`config.mk`:
```
export PLATFORM = asap7
export DESIGN_NAME = id_ex_stage
export DESIGN_NICKNAME = d
export VERILOG_FILES = /design/src/rtl/id_ex_stage.sv
export SDC_FILE = /design/constraint.sdc
export NUM_CORES = 1
export LEC_CHECK = 0
export ABC_CLOCK_PERIOD_IN_PS = 390
export BUFFER_PORTS_ARGS = -buffer_cell BUFx2_ASAP7_75t_R
export CAP_MARGIN = 20
export CORE_MARGIN = 1.5
export CORE_UTILIZATION = 55
export CORNER = BC
export CTS_CLUSTER_DIAMETER = 40
export DETAILED_ROUTE_END_ITERATION = 6
export PLACE_DENSITY_LB_ADDON = 0.25
export SLEW_MARGIN = 5
export SYNTH_ARGS = -nofsm -noshare
export SYNTH_HDL_FRONTEND = slang
export SYNTH_SLANG_ARGS = --single-unit
```
`constraint.sdc`:
```
# times in ps, capacitances in fF
create_clock -name clk_i -period 390 [get_ports clk_i]
set_input_delay 39 -clock clk_i [delete_from_list [all_inputs] [get_ports clk_i]]
set_output_delay 39 -clock clk_i [all_outputs]
set_load 1 [all_outputs]
```
`src/rtl/id_ex_stage.sv`:
```
// id_ex_stage: ID/EX pipeline register with load-use hazard detection.
// Inserts a single bubble when a load in EX feeds the instruction in ID,
// kills the ID instruction on a taken branch, and counts stall/flush events.
module id_ex_stage #(
    parameter int XLEN  = 32,
    parameter int CNT_W = 16
) (
    input  logic             clk_i,
    input  logic             rst_i,
    input  logic             Valid_ID,
    input  logic [4:0]       RS1Addr_ID,
    input  logic [4:0]       RS2Addr_ID,
    input  logic [4:0]       RDAddr_ID,
    input  logic [XLEN-1:0]  RS1Data_ID,
    input  logic [XLEN-1:0]  RS2Data_ID,
    input  logic [XLEN-1:0]  Imm_ID,
    input  logic [9:0]       Funct_ID,
    input  logic [1:0]       ALUOp_ID,
    input  logic             ALUSrc_ID,
    input  logic             RegWrite_ID,
    input  logic             MemtoReg_ID,
    input  logic             MemRead_ID,
    input  logic             MemWrite_ID,
    input  logic             Flush_i,
    output logic             Valid_EX,
    output logic [4:0]       RS1Addr_EX,
    output logic [4:0]       RS2Addr_EX,
    output logic [4:0]       RDAddr_EX,
    output logic [XLEN-1:0]  RS1Data_EX,
    output logic [XLEN-1:0]  RS2Data_EX,
    output logic [XLEN-1:0]  Imm_EX,
    output logic [9:0]       Funct_EX,
    output logic [1:0]       ALUOp_EX,
    output logic             ALUSrc_EX,
    output logic             RegWrite_EX,
    output logic             MemtoReg_EX,
    output logic             MemRead_EX,
    output logic             MemWrite_EX,
    output logic             Stall_o,
    output logic [CNT_W-1:0] StallCnt_o,
    output logic [CNT_W-1:0] FlushCnt_o
);

    // Fields that must be cleared on a bubble so it can never match or write.
    typedef struct packed {
        logic       valid;
        logic [4:0] rs1;
        logic [4:0] rs2;
        logic [4:0] rd;
        logic [1:0] alu_op;
        logic       alu_src;
        logic       reg_write;
        logic       mem_to_reg;
        logic       mem_read;
        logic       mem_write;
    } ctrl_t;

    // Payload fields that are don't-care inside a bubble and simply hold.
    typedef struct packed {
        logic [XLEN-1:0] rs1_data;
        logic [XLEN-1:0] rs2_data;
        logic [XLEN-1:0] imm;
        logic [9:0]      funct;
    } data_t;

    ctrl_t ctrl_d, ctrl_q;
    data_t data_d, data_q;
    logic  hazard;
    logic  bubble;
    logic  [CNT_W-1:0] stall_cnt, flush_cnt;

    assign ctrl_d = '{valid: 1'b1, rs1: RS1Addr_ID, rs2: RS2Addr_ID, rd: RDAddr_ID,
                      alu_op: ALUOp_ID, alu_src: ALUSrc_ID, reg_write: RegWrite_ID,
                      mem_to_reg: MemtoReg_ID, mem_read: MemRead_ID, mem_write: MemWrite_ID};
    assign data_d = '{rs1_data: RS1Data_ID, rs2_data: RS2Data_ID, imm: Imm_ID, funct: Funct_ID};

    // Load-use detection; both source fields are compared regardless of opcode.
    always_comb begin
        hazard = ctrl_q.mem_read & ctrl_q.valid & Valid_ID & (ctrl_q.rd != 5'd0) &
                 ((ctrl_q.rd == RS1Addr_ID) | (ctrl_q.rd == RS2Addr_ID));
        bubble = hazard | Flush_i | ~Valid_ID;
    end

    // A flush kills the instruction anyway, so it suppresses the stall.
    assign Stall_o = hazard & ~Flush_i;

    // Control/address register: load on advance, clear on bubble.
    always_ff @(posedge clk_i or negedge rst_i) begin
        if (!rst_i)      ctrl_q <= '0;
        else if (bubble) ctrl_q <= '0;
        else             ctrl_q <= ctrl_d;
    end

    // Payload register: load on advance, hold on bubble.
    always_ff @(posedge clk_i or negedge rst_i) begin
        if (!rst_i)       data_q <= '0;
        else if (!bubble) data_q <= data_d;
    end

    // Free-running debug event counters, wrapping on overflow.
    always_ff @(posedge clk_i or negedge rst_i) begin
        if (!rst_i) begin
            stall_cnt <= '0;
            flush_cnt <= '0;
        end else begin
            if (Stall_o)             stall_cnt <= stall_cnt + CNT_W'(1);
            if (Flush_i && Valid_ID) flush_cnt <= flush_cnt + CNT_W'(1);
        end
    end

    assign Valid_EX    = ctrl_q.valid;
    assign RS1Addr_EX  = ctrl_q.rs1;
    assign RS2Addr_EX  = ctrl_q.rs2;
    assign RDAddr_EX   = ctrl_q.rd;
    assign ALUOp_EX    = ctrl_q.alu_op;
    assign ALUSrc_EX   = ctrl_q.alu_src;
    assign RegWrite_EX = ctrl_q.reg_write;
    assign MemtoReg_EX = ctrl_q.mem_to_reg;
    assign MemRead_EX  = ctrl_q.mem_read;
    assign MemWrite_EX = ctrl_q.mem_write;
    assign RS1Data_EX  = data_q.rs1_data;
    assign RS2Data_EX  = data_q.rs2_data;
    assign Imm_EX      = data_q.imm;
    assign Funct_EX    = data_q.funct;
    assign StallCnt_o  = stall_cnt;
    assign FlushCnt_o  = flush_cnt;

endmodule

```
* Yosys cells after proc, flatten, opt, wreduce, memory -nomap -nowiden
Index checks and enable logic that the tools add are counted.
Storage, ports and cells: output and inout bits 162, bits of input ports 132, register bits 161, logic and storage cells 33
Cells by class: bitwise operators 10, equal/unequal tests 2, mux-type cells 1, reductions and logical operators 2, add/subtract/negate cells 2
Operators with widths (count):
- 16-bit by 1-bit adder with 16-bit output (second input constant) | 2
- 23-bit 2-to-1 mux | 1
- 5-bit == test | 2
- 1-bit AND | 5
- 5-bit nonzero test | 1
- 1-bit OR | 3
- 1-bit NOT | 2
- 1-bit logical AND | 1

* Depth between registers and ports, before layout
Gate-level depths: netlist (run 1).
depth in word-level cells 7, gate-level depth with buffers 8, mapped depth without buffers 5

* Least setup slack after synthesis (run 1)
Ideal clock, no wire load.
path type register -> register, start point reg stall_cnt[0], in the netlist StallCnt_o[0], end point reg stall_cnt[14], in the netlist StallCnt_o[14], cell stages (with the launch flop) 6, data required time 375.3 ps, buffers on the path 0, clock period less this slack 236.3 ps, setup time 14.7 ps, arrival 221.6 ps, path slack 153.7 ps, cell sequence DFFASRHQNx1 > OR5x1 > OR4x1 > OR5x1 > OR5x1 > XNOR2x2
Between the ends: cells in the longest elaborated chain, start to end 1
Ends and longest elaborated chain:
- start: declaration | line 70 | logic [CNT_W-1:0] stall_cnt, flush_cnt;
- start signal: assignment | line 106 | if (Stall_o) stall_cnt <= stall_cnt + CNT_W'(1);
- 16-bit by 1-bit adder with 16-bit output | line 106
Every way passes these cells. A chain may end at the register's enable or synchronous reset.

* Final worst setup path (run 1)
start point reg ctrl_q, in the netlist RDAddr_EX[2], end point out Stall_o
Between the ends: cells in the longest elaborated chain, start to end 4, elaborated cells on any way between the ends 7, classes of those cells eq/ne (2); bitwise (4); reduce/logical (1)
Ends and longest elaborated chain:
- start: declaration | line 66 | ctrl_t ctrl_d, ctrl_q;
- start signal: assignment | line 91 | else ctrl_q <= ctrl_d;
- 5-bit == test / 5-bit nonzero test (equally long branches) | line 80, 79
- 1-bit OR / 1-bit AND (equally long branches) | line 80, 79
- 1-bit AND * | line 79 | hazard = ctrl_q.mem_read & ctrl_q.valid & Valid_ID & (ctrl_q.rd != 5'd0) &
- 1-bit AND * | line 85 | assign Stall_o = hazard & ~Flush_i;
- end: declaration | line 39 | output logic Stall_o,
Every way passes the cells marked *; elsewhere a longest branch is shown, timed or not.

==> results of run 1 <==
-- per-stage QoR --
step / hold WS (ps) / util / power (mW)
after detailed placement: 42.8 / 0.719 / 0.971
after global routing: 0.155 / 0.805 / 1.57
after floorplan: 22.1 / - / 0.815
final: 2.55 / 0.805 / 1.53
after CTS: 0.254 / 0.804 / 1.53
after global placement: 41.7 / 0.718 / 0.966
-- cell usage in the layout (no fill, tap or decap), drive strengths merged --
master,instances
NOR2,5
OA21,4
XNOR2,38
OAI21,3
AND3,125
INV,175
BUF,473
OR4,10
NOR3,1
NAND2,2
DFFASRHQN,161
AND2,3
TIEHI,161
OR2,2
OR5,10
OR3,12
AND5,1
AO21,107
-- worst max-delay path: cells and delay by family, from the launching register on --
| kind | cells | cell delay (ps) |
|---|---|---|
| AO/OA/AOI/OAI | 1 | 34 |
| XOR/XNOR | 1 | 29 |
| buffers and inverters | 2 | 55 |
| flip-flops | 1 | 52 |
| AND/OR/NAND/NOR | 2 | 51 |
-- sequential cells by signal, indices dropped and copies added, names as in the netlist --
register,count
Valid_EX,1
Imm_EX,32
ALUOp_EX,2
RS1Addr_EX,5
RS2Addr_EX,5
Funct_EX,10
StallCnt_o,16
RS2Data_EX,32
RDAddr_EX,5
MemWrite_EX,1
FlushCnt_o,16
RegWrite_EX,1
MemtoReg_EX,1
MemRead_EX,1
ALUSrc_EX,1
RS1Data_EX,32
-- logic make-up after synthesis --
group / after synthesis / share of synthesized area
and+or+nand+nor: 171 / 0.151
other: 1 / 0.000423
buffers and inverters: 207 / 0.101
xor gates and xnor gates: 38 / 0.0591
AOI/OAI and AO/OA: 114 / 0.0979
DFF: 161 / 0.591
-- power by group --
part	total, mW	internal (mW)	switching, mW	leakage [nW]
sequential	0.609	0.568	0.0404	18.1
combinational	0.396	0.212	0.184	47.3
clock	0.529	0.280	0.249	4.23
-- area by class of cell --
type | count | area [sq um] | area share
inverters | 163 | 7.13 | 0.0480
flip-flops and latches | 161 | 61.0 | 0.411
repair buffers | 454 | 33.7 | 0.227
well taps | 100 | 2.92 | 0.0196
clock buffers | 19 | 3.67 | 0.0248
clock inverters | 12 | 1.02 | 0.00688
multi-input cells | 323 | 31.9 | 0.215
tie cells | 161 | 7.04 | 0.0474
-- layer usage --
layer	vias up	routed length (microns)
M7	-	0
M6	0	0
M5	0	174
M4	183	502
M3	914	1380
M2	4593	850
M1	3199	-
-- worst max-delay path by stage --
stage,startpoint,endpoint,slack (ps),cells past startpoint
final,RDAddr_EX[2],Stall_o,58,6
after global routing,RDAddr_EX[2],Stall_o,49,6
after CTS,RDAddr_EX[2],Stall_o,62,6
after detailed placement,RDAddr_EX[2],RS2Data_EX[29],127,6
after global placement,RDAddr_EX[2],Stall_o,131,6
after floorplan,StallCnt_o[0],StallCnt_o[14],154,5
-- repair_timing --
| item | 4_1_cts | 5_1_grt |
|---|---|---|
| setup buffers | 0 | 0 |
| hold endpoints to repair | 163 | 3 |
| resized for setup | 0 | 0 |
| hold buffers | 149 | 3 |
==> flow_summary_export.csv, run 1 <==
group,metric,value,unit
outcome,status,"complete, no violations",
floorplanning,fp.dieW,16.7,microns
placed_design,placed_area,133,sq um
floorplanning,io_pins,294,
timing,tightest_slew,278,ps
clock_tree,clkSinkCount,161,
floorplanning,die-area,279,sq um
floorplanning,fp.dieH,16.7,microns
critical_path,critical_path.endpoint_type,"primary output",
synth,async_flop_share,1.00,
synth,ys_warn_count,1,
critical_path,cp_slowest_stage_delay,52,ps
pwr,powerDensity,10300,nW/um^2
run,drv_cap,0,
critical_path,crit_chain,"XNOR2x2 -> OR5x1 -> AO21x2 -> BUFx3 -> NOR2x1 -> BUFx2",
timing,rsz0062_at_grt,"false",
clock_tree,cts_tree,"built",
floorplanning,core,184,sq um
timing,setup_viol,0,
synth,yosys-top-cells-area,"DFFASRHQNx1, AND3x1, AO21x1",
synth,synth_area_leader_cell,"DFFASRHQNx1",
finish,stdcell_count,1393,
timing,layout_setup_ws,58.2,ps
timing,finalSetupTns,0,ps
placed_design,dp_hpwl,1.93,mm
worst_hold_path,hold_depth,3,
timing,period_needed,332,ps
critical_path,crit_type,"reg -> out",
global_routing,use_m4,0.0709,
critical_path,r2r_end,"RS1Data_EX[2]",
pwr,leakage,69.6,nW
timing,fmax,3010,MHz
finish,drive_gt1_frac,0.414,
clock_tree,cts_root_buf,"BUFx4",
drt,viasPerCell,6.38,
drt,ant_nets,0,
synth,synth.top_cell.area_share,0.591,
placed_design,io_buffers,293,
timing,slew_headroom,0.131,
synth,netlist_instances,692,
global_routing,grt-ovfl-total,0,
floorplanning,start_util,0.560,
worst_hold_path,hp-start,"RS1Addr_ID[3]",
global_routing,grt_use_m3,0.243,
worst_hold_path,hp-class,"in -> reg",
pwr,ir_worst_vdd,4.56,mV
finish,diodes,0,
clock_tree,clk_latency,63,ps
timing,finalHoldViolCount,0,
critical_path,start_kind,"register",
synth,synth-seq-cells,161,
critical_path,r2r_slack,83,ps
worst_hold_path,min_to,"RS1Addr_EX[3]",
global_routing,gr-max-usage-layer,"M2",
synth,synth.most_common_cell,"INVx1",
synth,synth_commonest_cells,"INVx1, DFFASRHQNx1, AND3x1",
drt,dr.pass1.iters,4,
critical_path,required,351,ps
synth,synthFlopType,"DFFASRHQNx1",
global_routing,grt_pass1_wl,4.43,mm
timing,skew,4.67,ps
synth,yosysUniqueCellTypes,21,
floorplanning,rows,50,
critical_path,reg2reg_depth,6,
finish,fin_area,148,sq um
synth,postSynthAreaPerCell,0.149,sq um
clock_tree,cts_buffer_depth,2,
timing,post-route-period-util,0.851,
timing,drv_slew,0,
critical_path,critical-path-slowest-cell,"DFFASRHQNx1",
drt,drt_iter0_drc,224,
synth,netlist_area,103,sq um
placed_design,dp_slack,127,ps
placed_design,gp_congestion,0.573,
clock_tree,path_clk_slew,12,ps
clock_tree,cts_max_level,4,
clock_tree,cts_buffers,17,
critical_path,path_max_fanout,35,
finish,fin_nets,1413,
global_routing,grt_pass1_vias,8348,
drt,wl_per_cell,2.09,microns
synth,ys_seq_area_frac,0.591,
finish,syn2layout_area_growth,43.6,%
drt,drc,0,
global_routing,grt_max_degree,129,
placed_design,place_inst,1210,
finish,n_fill_cell,798,
drt,wirelength,2.91,mm
global_routing,grt_use_total,0.124,
critical_path,arrival,293,ps
global_routing,use_m2,0.250,
drt,vias,8889,
critical_path,r2r_start,"RDAddr_EX[2]",
Power figures use the tool's default switching activity.
==> run 2, diff against run 1 <==
--- a/config.mk
+++ b/config.mk
@@ -9,9 +9,10 @@
 export BUFFER_PORTS_ARGS = -buffer_cell BUFx2_ASAP7_75t_R
 export CAP_MARGIN = 20
 export CORE_MARGIN = 1.5
-export CORE_UTILIZATION = 55
+export CORE_UTILIZATION = 45
 export CORNER = BC
 export CTS_CLUSTER_DIAMETER = 40
+export CTS_CLUSTER_SIZE = 24
 export DETAILED_ROUTE_END_ITERATION = 6
 export PLACE_DENSITY_LB_ADDON = 0.25
 export SLEW_MARGIN = 5
==> flow_summary_export.csv, run 2 (synthesis gave the netlist of run 1 again) <==
group,metric,value,unit
timing,layout_setup_ws,54.3,ps
pwr,power,1.56,mW
floorplanning,io_pins,294,
timing,fmax,2980,MHz
placed_design,dp_hpwl,1.94,mm
floorplanning,die-area,330,sq um
outcome,status,"complete, no violations",
critical_path,path_max_fanout,107,
drt,wl_m3,1.28,mm
critical_path,critical_path.endpoint_type,"register",
finish,multiInputGateArea,31.9,sq um
worst_hold_path,hp-class,"in -> reg",
placed_design,io_buffers,293,
critical_path,reg2reg_depth,6,
drt,drt_iter0_drc,227,
floorplanning,fp.dieH,18.2,microns
global_routing,grt_pass1_wl,4.28,mm
clock_tree,clk_latency,62,ps
finish,final_common_cell,"BUFx2",
placed_design,placed_area,133,sq um
floorplanning,rows,55,
global_routing,grt_pass1_vias,8150,
clock_tree,cts_buffer_depth,2,
clock_tree,clkSinkCount,161,
drt,ant_nets,0,
pwr,ir_worst_vdd,4.17,mV
clock_tree,cts_root_buf,"BUFx4",
critical_path,r2r_start,"RDAddr_EX[3]",
timing,slew_headroom,0.167,
finish,final_cell_mix,"BUFx2, INVx1, DFFASRHQNx1, TIEHIx1, AND3x1",
timing,tightest_slew,267,ps
critical_path,crit_type,"reg -> reg",
placed_design,gp_congestion,0.560,
clock_tree,cts_tree,"built",
clock_tree,path_clk_slew,15,ps
timing,finalHoldViolCount,0,
timing,rsz0062_at_grt,"false",
global_routing,grt_max_degree,108,
floorplanning,core,225,sq um
pwr,leakage,70.0,nW
global_routing,grt_use_total,0.101,
timing,drv_slew,0,
finish,syn2layout_area_growth,44.5,%
finish,fin_nets,1415,
timing,post-route-period-util,0.861,
timing,skew,4.60,ps
timing,period_needed,336,ps
finish,regArea,61.0,sq um
critical_path,r2r_end,"RS1Data_EX[2]",
finish,fin_area,149,sq um
worst_hold_path,hold_depth,3,
clock_tree,cts_buffers,17,
finish,diodes,0,
floorplanning,fp.dieW,18.2,microns
drt,wl_m2,918,microns
critical_path,required,435,ps
drt,wl_per_cell,1.99,microns
placed_design,dp_slack,115,ps
finish,drive_gt1_frac,0.415,
clock_tree,cts_max_level,4,
drt,vias,8726,
timing,setup_viol,0,
worst_hold_path,min_to,"Funct_EX[9]",
pwr,powerDensity,10500,nW/um^2
drt,viasPerCell,6.21,
floorplanning,start_util,0.460,
global_routing,grt-ovfl-total,0,
critical_path,r2r_slack,54,ps
drt,dr.pass1.iters,4,
worst_hold_path,hp-start,"Funct_ID[9]",
timing,finalSetupTns,0,ps
finish,n_fill_cell,1130,
drt,dr_wl_m4,447,microns
clock_tree,cts_setup_buffers,0,
critical_path,arrival,381,ps
critical_path,start_kind,"register",
drt,wirelength,2.80,mm
drt,drc,0,
run,drv_cap,0,
==> run 2: cell count changes in the layout (fill, tap and decap cells not counted) <==
cell / delta
BUFx2: +2
BUFx8: +3
INVx3: -1
INVx4: -4
INVx5: +3
==> run 2: per-layer routing <==
layer  vias to the layer above  global-route usage  part of all wire
M3                         769               0.194              0.46
M4                         159              0.0544              0.16
M2                        4594               0.219              0.33
M1                        3204                   -                 -
M5                           0              0.0345             0.055
M7                           -                   0                 0
M6                           0                   0                 0
==> run 2: how the worst max path moves through the flow <==
stage / startpoint / end / slack, ps / cells past startpoint
floorplan: StallCnt_o[0] / StallCnt_o[14] / 154 / 5
global placement: RDAddr_EX[4] / Funct_EX[3] / 117 / 6
detailed placement: RS1Addr_ID[2] / Imm_EX[27] / 115 / 7
CTS: RDAddr_EX[3] / Stall_o / 55 / 6
global route: RDAddr_EX[2] / Stall_o / 45 / 6
finish: RDAddr_EX[3] / RS1Data_EX[2] / 54 / 6
==> run 2: power by group <==
part / switching (mW) / internal, mW / leakage [nW]
logic: 0.181 / 0.211 / 47.3
clock network: 0.252 / 0.313 / 4.62
registers: 0.0394 / 0.568 / 18.1
total: 0.473 / 1.09 / 70.0
==> run 2: cell type report <==
class | count | area share
Sequential cell | 161 | 0.409
Timing Repair Buffer | 456 | 0.227
Multi-Input combinational cell | 323 | 0.214
Inverter | 163 | 0.0478
Tie cell | 161 | 0.0472
Clock buffer | 22 | 0.0281
Tap cell | 110 | 0.0215
Clock inverter | 10 | 0.00606
==> run 2: per-stage QoR <==
stage                     hold WS, ps  cells   util
after floorplan                  22.1    852      -
after global placement           41.6   1219  0.591
after detailed placement         43.1   1220  0.592
after CTS                       0.202   1405  0.665
after global routing            0.340   1406  0.665
final                            3.50   1406  0.665
==> run 2: worst max-delay path, stage by stage (launching register included) <==
cell	delay, ps
DFFASRHQNx1	54
XNOR2x2	29
OR5x1	29
AO21x2	39
NAND2x2	19
BUFx6f	26
AO21x1	32
==> run 2: repair_timing <==
action / 4_1_cts / 5_1_grt
endpoints found under the setup margin: 0 / 0
hold buffers: 153 / 1
endpoints found under the hold margin: 158 / 1
resized for setup: 0 / 0
==> run 3, diff against run 2 <==
--- a/config.mk
+++ b/config.mk
@@ -5,16 +5,17 @@
 export SDC_FILE = /design/constraint.sdc
 export NUM_CORES = 1
 export LEC_CHECK = 0
-export ABC_CLOCK_PERIOD_IN_PS = 390
 export BUFFER_PORTS_ARGS = -buffer_cell BUFx2_ASAP7_75t_R
 export CAP_MARGIN = 20
 export CORE_MARGIN = 1.5
 export CORE_UTILIZATION = 45
 export CORNER = BC
+export CTS_BUF_LIST = BUFx16f_ASAP7_75t_R
 export CTS_CLUSTER_DIAMETER = 40
 export CTS_CLUSTER_SIZE = 24
 export DETAILED_ROUTE_END_ITERATION = 6
 export PLACE_DENSITY_LB_ADDON = 0.25
+export RECOVER_POWER = 100
 export SLEW_MARGIN = 5
 export SYNTH_ARGS = -nofsm -noshare
 export SYNTH_HDL_FRONTEND = slang
==> flow_summary_export.csv, run 3 (synthesis gave the netlist of run 1 again) <==
group,metric,value,unit
critical_path,arrival,303,ps
timing,setup_viol,0,
drt,wirelength,2.60,mm
drt,dr.pass1.iters,4,
pwr,p_clk_frac,0.422,
worst_hold_path,hp-class,"in -> reg",
drt,ant_nets,0,
global_routing,grt_use_total,0.0942,
critical_path,critical-path-slowest-cell,"AO21x1",
clock_tree,cts_max_level,4,
critical_path,start_kind,"register",
clock_tree,cts_buffer_depth,2,
global_routing,grt_max_degree,108,
global_routing,use_m4,0.0616,
critical_path,path_delay_family,"buffers and inverters",
critical_path,crit_chain,"XNOR2x2 -> OR5x1 -> AO21x1 -> BUFx3 -> NOR2x1 -> BUFx2",
drt,viasPerCell,6.30,
global_routing,grt_pass1_wl,3.95,mm
placed_design,io_buffers,293,
critical_path,crit_type,"reg -> out",
placed_design,gp_congestion,0.560,
pwr,p_sw,0.491,mW
critical_path,path_buf_inv,2,
floorplanning,start_util,0.460,
finish,diodes,0,
global_routing,gr-max-usage-layer,"M2",
timing,finalSetupTns,0,ps
finish,fin_nets,1271,
timing,skew,5.31,ps
clock_tree,clk_latency,47,ps
pwr,pwr-share-comb,0.212,
timing,tightest_slew,195,ps
critical_path,critical_path.endpoint_type,"primary output",
drt,drc,0,
floorplanning,fp.dieH,18.2,microns
pwr,leakage,64.8,nW
timing,drv_slew,0,
critical_path,required,351,ps
clock_tree,cts_tree,"built",
floorplanning,rows,55,
clock_tree,path_clk_slew,10,ps
drt,vias,7949,
clock_tree,cts_buffers,17,
pwr,power,1.66,mW
floorplanning,io_pins,294,
timing,post-route-period-util,0.878,
clock_tree,cts_root_buf,"BUFx16f",
floorplanning,core,225,sq um
finish,syn2layout_area_growth,35.3,%
clock_tree,clkSinkCount,161,
pwr,swShare,0.295,
timing,slew_headroom,0.390,
timing,rsz0062_at_grt,"false",
global_routing,grt-ovfl-total,0,
global_routing,use_m2,0.206,
pwr,ir_worst_vdd,5.11,mV
timing,fmax,2920,MHz
timing,finalHoldViolCount,0,
pwr,powerDensity,11900,nW/um^2
outcome,status,"complete, no violations",
finish,final_cell_mix,"BUFx2, INVx1, DFFASRHQNx1, TIEHIx1, AND3x1",
finish,drive_gt1_frac,0.339,
critical_path,path_max_fanout,33,
pwr,pwr-share-seq,0.366,
pwr,p_int,1.17,mW
run,drv_cap,0,
timing,period_needed,342,ps
floorplanning,die-area,330,sq um
drt,drt_iter0_drc,197,
global_routing,grt_pass1_vias,7339,
finish,final_common_cell,"BUFx2",
floorplanning,fp.dieW,18.2,microns
placed_design,dp_hpwl,1.94,mm
drt,wl_per_cell,2.06,microns
critical_path,cp_slowest_stage_delay,57,ps
global_routing,grt_use_m3,0.162,
run 3: per-layer routing:
metal	wire length (microns)	vias up
M1	-	2916
M2	881	4175
M3	1080	682
M4	445	172
M5	193	2
M6	0	2
M7	0	-
run 3: worst paths after layout:
path                           startpoint             end  slack [ps]  cells past startpoint
max                          RDAddr_EX[3]         Stall_o          48                      6
min                            MemRead_ID      MemRead_EX           2                      2
max reg2reg                  RDAddr_EX[3]   RS2Data_EX[0]          65                      6
min reg2reg                FlushCnt_o[15]  FlushCnt_o[15]          43                      2
max in group asynchronous           rst_i  RS1Data_EX[29]         267                      2
min in group asynchronous           rst_i   FlushCnt_o[9]          10                      1
run 3: layout make-up:
cell class / count / area [sq um]
fillers: 1230 / 84.7
inverters: 163 / 7.13
well taps: 110 / 3.21
clock buffers: 17 / 5.45
repair buffers: 312 / 22.9
flip-flops and latches: 161 / 61.0
tie cells: 161 / 7.04
multi-input cells: 323 / 31.8
clock inverters: 15 / 1.18
run 3: through the flow:
stage               instance area (sq um)  setup WS, ps   util  hold slack (ps)  std cells
floorplan                             110           154      -             22.1        852
global placement                      133           117  0.591             41.6       1219
detailed placement                    133           115  0.592             43.1       1220
CTS                                   140          70.4  0.625             1.13       1262
global route                          140          35.4  0.623             1.86       1262
finish                                140          47.8  0.623             2.32       1262
run 3: power by group through the flow:
stage | sequential, mW | clock, mW | combinational [mW]
finish | 0.609 | 0.702 | 0.352
global route | 0.613 | 0.724 | 0.372
CTS | 0.609 | 0.708 | 0.357
detailed placement | 0.618 | 0 | 0.353
global placement | 0.617 | 0 | 0.350
floorplan | 0.613 | 0 | 0.202
run 3: repair_timing:
action	in CTS	in global routing
setup buffers	0	0
gates resized for setup	0	0
hold endpoints to repair	10	0
hold buffers	10	0
